===== src/rtl/scfifo_pack_if.sv =====
// Bus bundle for the narrow-to-wide packing FIFO: narrow write side, wide read side, status.
interface scfifo_pack_if #(
    parameter int DEPTH   = 32,
    parameter int I_WIDTH = 8,
    parameter int O_WIDTH = 32
);
    localparam int R  = O_WIDTH / I_WIDTH;
    localparam int CW = $clog2(DEPTH) + 1;
    localparam int LW = $clog2(R) + 1;

    logic               wr_en;
    logic [I_WIDTH-1:0] din;
    logic               wr_flush;
    logic               fifo_clr;
    logic               rd_en;
    logic [O_WIDTH-1:0] dout;
    logic               dout_valid;
    logic               empty;
    logic               full;
    logic [CW-1:0]      level;
    logic [LW-1:0]      lane;
    logic               overflow;
    logic               underflow;

    modport master (
        output wr_en, din, wr_flush, fifo_clr, rd_en,
        input  dout, dout_valid, empty, full, level, lane, overflow, underflow
    );

    modport slave (
        input  wr_en, din, wr_flush, fifo_clr, rd_en,
        output dout, dout_valid, empty, full, level, lane, overflow, underflow
    );
endinterface


===== src/rtl/scfifo_pack.sv =====
// Packing FIFO: narrow words are assembled MSB-first into wide words, which are
// stored in a DEPTH-entry memory and read back one wide word per cycle.
module scfifo_pack #(
    parameter int DEPTH   = 32,
    parameter int I_WIDTH = 8,
    parameter int O_WIDTH = 32
) (
    input  logic          clk,
    input  logic          rst_n,
    scfifo_pack_if.slave  bus
);
    localparam int R  = O_WIDTH / I_WIDTH;
    localparam int AW = $clog2(DEPTH);
    localparam int CW = AW + 1;
    localparam int LW = $clog2(R) + 1;
    localparam logic [LW-1:0] LAST_LANE = LW'(R - 1);

    logic [O_WIDTH-1:0] mem [DEPTH];

    logic [AW-1:0]      wr_ptr_reg;
    logic [AW-1:0]      rd_ptr_reg;
    logic [CW-1:0]      count_reg;
    logic [CW-1:0]      count_next;
    logic [LW-1:0]      lane_reg;
    logic [O_WIDTH-1:0] asm_reg;
    logic [O_WIDTH-1:0] asm_next;
    logic [O_WIDTH-1:0] dout_reg;
    logic               dout_valid_reg;
    logic               overflow_reg;
    logic               underflow_reg;

    logic empty;
    logic full;
    logic wr_acc;
    logic rd_acc;
    logic commit;

    assign empty  = (count_reg == '0);
    assign full   = (count_reg == CW'(DEPTH));
    assign wr_acc = bus.wr_en & ~full;
    assign rd_acc = bus.rd_en & ~empty;

    // Flush still needs either held lanes or a same-cycle write to have anything to commit
    assign commit = (wr_acc & (lane_reg == LAST_LANE))
                  | (bus.wr_flush & ~full & ((lane_reg != '0) | wr_acc));

    // Assembly word as it stands after placing an accepted din in its lane
    generate
        for (genvar gi = 0; gi < R; gi++) begin : g_lane
            assign asm_next[O_WIDTH-1-I_WIDTH*gi -: I_WIDTH] =
                (wr_acc && lane_reg == LW'(gi)) ? bus.din
                                                : asm_reg[O_WIDTH-1-I_WIDTH*gi -: I_WIDTH];
        end
    endgenerate

    always_comb begin
        count_next = count_reg;
        if (commit && !rd_acc)
            count_next = count_reg + CW'(1);
        else if (!commit && rd_acc)
            count_next = count_reg - CW'(1);
    end

    always_ff @(posedge clk) begin
        if (commit && !bus.fifo_clr)
            mem[wr_ptr_reg] <= asm_next;
    end

    always_ff @(posedge clk or negedge rst_n) begin
        if (!rst_n) begin
            wr_ptr_reg     <= '0;
            rd_ptr_reg     <= '0;
            count_reg      <= '0;
            lane_reg       <= '0;
            asm_reg        <= '0;
            dout_reg       <= '0;
            dout_valid_reg <= 1'b0;
            overflow_reg   <= 1'b0;
            underflow_reg  <= 1'b0;
        end else begin
            overflow_reg  <= bus.wr_en & full;
            underflow_reg <= bus.rd_en & empty;
            if (bus.fifo_clr) begin
                wr_ptr_reg     <= '0;
                rd_ptr_reg     <= '0;
                count_reg      <= '0;
                lane_reg       <= '0;
                asm_reg        <= '0;
                dout_reg       <= '0;
                dout_valid_reg <= 1'b0;
            end else begin
                count_reg <= count_next;
                if (rd_acc) begin
                    dout_reg       <= mem[rd_ptr_reg];
                    dout_valid_reg <= 1'b1;
                    rd_ptr_reg     <= rd_ptr_reg + AW'(1);
                end else begin
                    dout_reg       <= '0;
                    dout_valid_reg <= 1'b0;
                end
                if (commit) begin
                    wr_ptr_reg <= wr_ptr_reg + AW'(1);
                    lane_reg   <= '0;
                    asm_reg    <= '0;
                end else if (wr_acc) begin
                    lane_reg <= lane_reg + LW'(1);
                    asm_reg  <= asm_next;
                end
            end
        end
    end

    assign bus.dout       = dout_reg;
    assign bus.dout_valid = dout_valid_reg;
    assign bus.empty      = empty;
    assign bus.full       = full;
    assign bus.level      = count_reg;
    assign bus.lane       = lane_reg;
    assign bus.overflow   = overflow_reg;
    assign bus.underflow  = underflow_reg;
endmodule

===== src/flat_wrapper.sv =====
// flat-port wrapper written by rule: the top's interface ports become plain ports
module scfifo_pack_flat 
#(
    parameter int DEPTH   = 32,
    parameter int I_WIDTH = 8,
    parameter int O_WIDTH = 32
)
  (clk, rst_n, bus_wr_en, bus_din, bus_wr_flush, bus_fifo_clr, bus_rd_en, bus_dout, bus_dout_valid, bus_empty, bus_full, bus_level, bus_lane, bus_overflow, bus_underflow);
  scfifo_pack_if #(.DEPTH(DEPTH), .I_WIDTH(I_WIDTH), .O_WIDTH(O_WIDTH)) bus_i ();
  input  logic clk;
  input  logic rst_n;
  input wire logic [$bits(bus_i.wr_en)-1:0] bus_wr_en;
  input wire logic [$bits(bus_i.din)-1:0] bus_din;
  input wire logic [$bits(bus_i.wr_flush)-1:0] bus_wr_flush;
  input wire logic [$bits(bus_i.fifo_clr)-1:0] bus_fifo_clr;
  input wire logic [$bits(bus_i.rd_en)-1:0] bus_rd_en;
  output wire logic [$bits(bus_i.dout)-1:0] bus_dout;
  output wire logic [$bits(bus_i.dout_valid)-1:0] bus_dout_valid;
  output wire logic [$bits(bus_i.empty)-1:0] bus_empty;
  output wire logic [$bits(bus_i.full)-1:0] bus_full;
  output wire logic [$bits(bus_i.level)-1:0] bus_level;
  output wire logic [$bits(bus_i.lane)-1:0] bus_lane;
  output wire logic [$bits(bus_i.overflow)-1:0] bus_overflow;
  output wire logic [$bits(bus_i.underflow)-1:0] bus_underflow;
  assign bus_i.wr_en = bus_wr_en;
  assign bus_i.din = bus_din;
  assign bus_i.wr_flush = bus_wr_flush;
  assign bus_i.fifo_clr = bus_fifo_clr;
  assign bus_i.rd_en = bus_rd_en;
  assign bus_dout = bus_i.dout;
  assign bus_dout_valid = bus_i.dout_valid;
  assign bus_empty = bus_i.empty;
  assign bus_full = bus_i.full;
  assign bus_level = bus_i.level;
  assign bus_lane = bus_i.lane;
  assign bus_overflow = bus_i.overflow;
  assign bus_underflow = bus_i.underflow;
  scfifo_pack #(.DEPTH(DEPTH), .I_WIDTH(I_WIDTH), .O_WIDTH(O_WIDTH)) u_core (.clk(clk), .rst_n(rst_n), .bus(bus_i));
endmodule

===== config.mk =====
export PLATFORM = ihp-sg13g2
export DESIGN_NAME = scfifo_pack_flat
export DESIGN_NICKNAME = d
export VERILOG_FILES = /design/src/rtl/scfifo_pack_if.sv /design/src/rtl/scfifo_pack.sv /design/src/flat_wrapper.sv
export SDC_FILE = /design/constraint.sdc
export NUM_CORES = 1
export LEC_CHECK = 0
export ABC_AREA = 1
export BUFFER_PORTS_ARGS = -buffer_cell sg13g2_buf_4
export CAP_MARGIN = 20
export CORE_MARGIN = 20
export CORE_UTILIZATION = 68
export CTS_BUF_LIST = sg13g2_buf_2 sg13g2_buf_4 sg13g2_buf_8
export DETAILED_ROUTE_END_ITERATION = 10
export GPL_TIMING_DRIVEN = 0
export PLACE_DENSITY = 0.87
export SETUP_SLACK_MARGIN = 0.5
export SKIP_LAST_GASP = 1
export SYNTH_ARGS = -nofsm -noshare
export SYNTH_HDL_FRONTEND = slang
export SYNTH_SLANG_ARGS = --single-unit

===== constraint.sdc =====
create_clock -name clk -period 4 [get_ports clk]
set_clock_uncertainty 0.2 [all_clocks]
set_input_delay 0.4 -clock clk [delete_from_list [all_inputs] [get_ports clk]]
set_output_delay 0.4 -clock clk [all_outputs]
set_load 0.1 [all_outputs]

==> flow_summary.toml, run 1 <==
[run_status]
outcome = "finished, violations left"
violations = "fanout limit"

[timing]
finalCriticalPeriod_ps = 3492
max_clock_freq_mhz = 286.4
drv_fanout = 3
final_hold_viol_count = 0
worst_pin_slew_ps = 701.5
worst_slack_ps = 507.9
setup_violations = 0
fin_crit_sh_pct = 87.30
maxSlewHeadroom_pct = 72.02
drv_slew = 0
grt_setup_unrepaired = "no"
fin_setup_tns_ps = 0

[power]
ir_drop_uv = 12610
p_leak_nw = 2424
swShare_pct = 29.57
seqPwrFrac_pct = 53.4
power_frac_comb_pct = 23.8
power_mw = 29.50
p_sw_mw = 8.721
intPower_mw = 20.77
powerDensity_nw_per_um2 = 261.0
clkPwrFrac_pct = 22.7

[setup_path]
crit_path_end_kind = "register"
critical_path.most_common_cell = "buf_2"
worstPathCellList = "buf_2 -> inv_1 -> nor2_1 -> buf_2 -> buf_2 -> buf_2 -> buf_1 -> buf_2 -> buf_1 -> a22oi_1 -> nand3_1 -> nand3_1 -> a21oi_1"
worstSetupPathType = "reg -> reg"
arrival_ps = 3560
cpMaxStageDelayCell = "buf_1"
critical_path_required_ps = 4060
startpoint_type = "register"
reg2reg_depth = 13
cp_slowest_stage_delay_ps = 520
cp_max_fo = 8

[synth]
synth-seq-area-share_pct = 56.53
yosysWarnings = 1
synth_cells = 5663
ys_ff_latch = 1110
synth_top_flop_cell = "dfrbpq_1"
synth.cell_area_sq_um = 96200
post_synth_num_cell_types = 30
syn_avg_cell_area_sq_um = 16.99

[clocking]
cts.htree.levels = 5
path_clk_slew_ps = 30
postCtsSetupRepairBufs = 0
ctsLongestPathBuffers = 4
cts_tree = "built"
clock_sink_count = 1110
worst_skew_pair.late_latency_ps = 470
cts_buffers = 188
root_buffer = "buf_8"

[global_routing]
grt_max_degree = 17
grt_pass1_wl_um = 501200
antenna_found_initial = 1
first_global_vias = 49997
track_usage_pct = 27.72
overflow = 0

[die]
die_w_um = 416.1
num_io_pins = 60
start_util_pct = 69.10
dieArea_sq_um = 173200
core_sq_um = 139200
num_rows = 98
fp.dieH_um = 416.1
tap_cells = 0

[layout]
final_core_util_pct = 81.16
final_nets = 7469
synthToLayoutAreaGrowth_pct = 17.46
largest_register_ffs = 1024
drive_above_1_share_pct = 10.01

[routing]
wl_um = 380100
wl_per_cell_um = 50.88
first_pass_iters = 6
vias = 56192
antenna_left = 0
drc = 0
drt_first_iter_violations = 8906
avgViaCountPerCell = 7.523

[worst_hold_path]
hold_class = "reg -> reg"
worstHoldPathCells = 2

[placed_design]
place_hpwl_um = 301400
pre_cts_ws_ps = 671.7
port_buffers = 58
place_congestion = 0.6389

[run]
maxCapViolations = 0
==> power groups by stage <==
| stage | Clock, mW | Combinational, mW | Sequential (mW) |
|---|---|---|---|
| 6_report | 6.70 | 7.03 | 15.8 |
| 5_1_grt | 6.84 | 6.93 | 15.8 |
| 4_1_cts | 6.47 | 6.53 | 15.8 |
| 3_5_place_dp | 0 | 6.48 | 15.9 |
| 3_3_place_gp | 0 | 5.76 | 15.9 |
| 2_1_floorplan | 0 | 2.67 | 16.2 |
==> through the flow <==
stage,area [sq um],std cells,hold slack (ps)
finish,113000,7469,102.6
global route,113000,7466,42.77
CTS,113000,7465,64.95
detailed placement,108200,7262,92.98
global placement,104500,6744,90.01
floorplan,103600,6686,79.12
==> worst paths after layout <==
kind | slack (ps) | startpoint | end
worst max-delay path | 510 | u_core.rd_ptr_reg[1]$_DFFE_PN0P_ | u_core.bus.dout[18]$_DFF_PN0_
worst min-delay path | 100 | u_core.mem[21][31]$_DFFE_PP_ | u_core.mem[21][31]$_DFFE_PP_
worst max register to register | 510 | u_core.rd_ptr_reg[1]$_DFFE_PN0P_ | u_core.bus.dout[18]$_DFF_PN0_
worst min register to register | 100 | u_core.mem[21][31]$_DFFE_PP_ | u_core.mem[21][31]$_DFFE_PP_
max in group asynchronous | 1920 | rst_n | u_core.bus.dout[15]$_DFF_PN0_
min in group asynchronous | 330 | rst_n | u_core.bus.dout[6]$_DFF_PN0_
==> worst max-delay path: cells and delay by family, from the launching register on <==
family,cells,cell delay [ps]
buffers and inverters,8,2030
AOI/OAI and AO/OA,2,480
and+or+nand+nor,3,350
DFF,1,190
==> cells in the mapped netlist, types with 54 or more instances <==
| library cell | n | area (sq um) |
|---|---|---|
| inv_1 | 302 | 1644 |
| nand2_1 | 348 | 2526 |
| buf_4 | 65 | 943.5 |
| a221oi_1 | 54 | 783.8 |
| a22oi_1 | 85 | 922.1 |
| nor2_1 | 938 | 6808 |
| buf_2 | 111 | 1007 |
| dfrbpq_1 | 1110 | 54380 |
| nand3_1 | 350 | 3175 |
| buf_1 | 170 | 1234 |
| o21ai_1 | 491 | 4454 |
| a21oi_1 | 1281 | 11620 |
| buf_8 | 219 | 5166 |
==> cell families after synthesis <==
| kind of cell | count (synthesis) | share of synthesized area (%) |
|---|---|---|
| compound gates | 1916 | 18.55 |
| xor+xnor | 2 | 0.03018 |
| buf+inv | 886 | 10.57 |
| flops | 1110 | 56.53 |
| mux | 1 | 0.01886 |
| other cells | 1 | 0.007545 |
| simple gates | 1747 | 14.29 |
==> cell type report <==
class                      instances  area [sq um]
sequential                      1110         54380
multi-input combinational       3666         31650
fill                            5389         26230
buffer                           565          8350
tie                             1024          7432
clock buffer                     199          4694
timing repair buffer             579          4650
inverter                         321          1818
antenna                            4         21.77
clock inverter                     1         7.258
==> layout by cell type, fill, tap and decap left out, types with 4 or more instances in the layout <==
cell and count:
inv_1 302, nand2_1 348, nand2_2 33, a22oi_1 85
tiehi 1024, nand3_1 350, antennanp 4, a221oi_1 54
buf_1 688, nor2_1 938, buf_2 111, nor3_1 6
inv_2 10, o21ai_1 491, nor2_2 38, nand4_1 4
buf_4 123, and3_1 21, inv_4 10, a21oi_1 1281
dfrbpq_1 1110, buf_8 418
==> what timing repair did <==
action / 4_1_cts / 5_1_grt
resized for setup: 0 / 0
hold endpoints to repair: 5 / 0
hold buffers: 3 / 0
endpoints found under the setup margin: 0 / 0
==> metal layers <==
| metal | vias to the layer above | global-route usage (%) | wire (um) |
|---|---|---|---|
| Metal1 | 22536 | - | - |
| Metal2 | 25051 | 52.26 | 119800 |
| Metal3 | 7043 | 42.43 | 152300 |
| Metal4 | 1562 | 13.47 | 82130 |
| Metal5 | - | 4.459 | 25840 |
No activity file was read; power rests on OpenSTA's default activity.
==> run 2: changes to the inputs <==
CORE_MARGIN = unset   (was 20)
==> flow_summary.toml, run 2 (synthesis gave the netlist of run 1 again) <==
[placed_design]
place_hpwl_um = 298300
pre_cts_ws_ps = 680.4
place_congestion = 0.6341
dpl-instance-area_sq_um = 108200
port_buffers = 58

[routing]
first_pass_iters = 6
wl_per_cell_um = 50.60
drc = 0
wl_um = 377900
avgViaCountPerCell = 7.479
drt_first_iter_violations = 8814
antenna_left = 0
vias = 55848

[global_routing]
use_metal4_pct = 13.01
grt_pass1_wl_um = 497200
overflow = 0
first_global_vias = 49505
track_usage_pct = 27.98
grt_util_metal3_pct = 43.34
grt_max_degree = 17
grt_use_metal2_pct = 53.29
antenna_found_initial = 4
busiest_layer = "Metal2"

[timing]
maxSlewHeadroom_pct = 70.91
max_clock_freq_mhz = 273.7
holdWs_ps = 101.2
fin_crit_sh_pct = 91.35
fin_setup_tns_ps = 0
drv_slew = 0
worst_pin_slew_ps = 729.4
worst_slack_ps = 346.0
final_hold_viol_count = 0
grt_setup_unrepaired = "no"
drv_fanout = 1
finalCriticalPeriod_ps = 3654
setup_violations = 0

[worst_hold_path]
hold_class = "reg -> reg"
min_from = "u_core.mem[9][30]$_DFFE_PP_"
worstHoldPathCells = 2
hold_end = "u_core.mem[9][30]$_DFFE_PP_"

[layout]
finalInstanceArea_sq_um = 113000
final_core_util_pct = 80.33
drive_above_1_share_pct = 10.01
final_nets = 7469
synthToLayoutAreaGrowth_pct = 17.44
layout_common_cells = "a21oi_1 (1281), dfrbpq_1 (1110), tiehi (1024)"
fillCellCount = 5441
largest_register_ffs = 1024
mostFrequentLayoutCell = "a21oi_1"

[setup_path]
cp_slowest_stage_delay_ps = 520
startpoint_type = "register"
cpMaxStageDelayCell = "buf_1"
cp_max_fo = 8
worstSetupPathType = "reg -> reg"
reg2reg_slack_ps = 350
r2r-start = "u_core.rd_ptr_reg[1]$_DFFE_PN0P_"
critical_path.most_common_cell = "buf_2"
worstPathCellList = "buf_2 -> inv_1 -> nor2_1 -> buf_2 -> buf_2 -> buf_2 -> buf_1 -> buf_2 -> buf_1 -> a21oi_1 -> nand3_1 -> nand3_1 -> a21oi_1"
reg2reg_depth = 13
crit_family = "buffers and inverters"
crit_buf_inv = 8
critical_path_required_ps = 4060
arrival_ps = 3710
rr_endpoint = "u_core.bus.dout[18]$_DFF_PN0_"
crit_path_end_kind = "register"

[power]
p_leak_nw = 2523
ir_drop_uv = 6406
powerDensity_nw_per_um2 = 261.5

[die]
num_io_pins = 60
fp.dieH_um = 411.1
core_sq_um = 140600
start_util_pct = 68.40
num_rows = 99
tap_cells = 0
dieArea_sq_um = 169000
die_w_um = 411.1

[clocking]
cts.htree.levels = 5
root_buffer = "buf_8"
worst_skew_pair.late_latency_ps = 480
ctsLongestPathBuffers = 4
cts.repair.resized = 0
cts_tree = "built"
clock_sink_count = 1110
cts_buffers = 188
path_clk_slew_ps = 30

[run_status]
violations = "fanout limit"
outcome = "finished, violations left"

[run]
maxCapViolations = 0
run 2: tightest hold or removal path: cells and delay by family (launching register included):
family	cells	cell delay [ps]
AO/OA/AOI/OAI	1	60
flip-flops	1	170
buffers and inverters	1	40
run 2: how the worst max path moves through the flow:
stage	from	cells after the start	slack, ps	to
after floorplan	u_core.bus.level[3]$_DFFE_PN0P_	15	1880	u_core.mem[10][22]$_DFFE_PP_
after global placement	u_core.rd_ptr_reg[2]$_DFFE_PN0P_	9	1290	u_core.bus.dout[0]$_DFF_PN0_
after detailed placement	u_core.rd_ptr_reg[2]$_DFFE_PN0P_	12	680	u_core.bus.dout[0]$_DFF_PN0_
after CTS	u_core.rd_ptr_reg[2]$_DFFE_PN0P_	12	670	u_core.bus.dout[0]$_DFF_PN0_
after global routing	u_core.rd_ptr_reg[1]$_DFFE_PN0P_	13	530	u_core.bus.dout[18]$_DFF_PN0_
final	u_core.rd_ptr_reg[1]$_DFFE_PN0P_	13	350	u_core.bus.dout[18]$_DFF_PN0_
run 2: layout make-up:
class / instances / area (sq um) / share of cell area [%]
timing repair buffer: 579 / 4641 / 4.108
clock inverter: 1 / 7.258 / 0.006424
multi-input combinational: 3666 / 31650 / 28.01
buffer: 565 / 8350 / 7.391
sequential: 1110 / 54380 / 48.13
inverter: 321 / 1818 / 1.609
antenna: 2 / 10.89 / 0.009636
tie: 1024 / 7432 / 6.578
clock buffer: 199 / 4694 / 4.155
run 2: metal layers:
layer	vias to the layer above	part of all wire [%]	routed length [um]
Metal5	-	6.3	23650
Metal2	25004	31	118100
Metal1	22528	-	-
Metal3	6867	41	154200
Metal4	1449	22	81940
run 2: stage by stage:
step                      std cells  power [mW]
after floorplan                6686       18.91
after global placement         6744       21.62
after detailed placement       7263       22.36
after CTS                      7465       28.75
after global routing           7466       29.59
final                          7467       29.54
run 2: power by group:
part,switching (mW),internal [mW]
clock,3.06,3.67
sequential,0.203,15.6
combinational,5.51,1.54
total,8.76,20.8
run 2: repair_timing:
action                                 CTS  global route
hold buffers                             2             0
endpoints found under the hold margin    2             0
setup endpoints to repair                0             0
setup buffers                            0             0
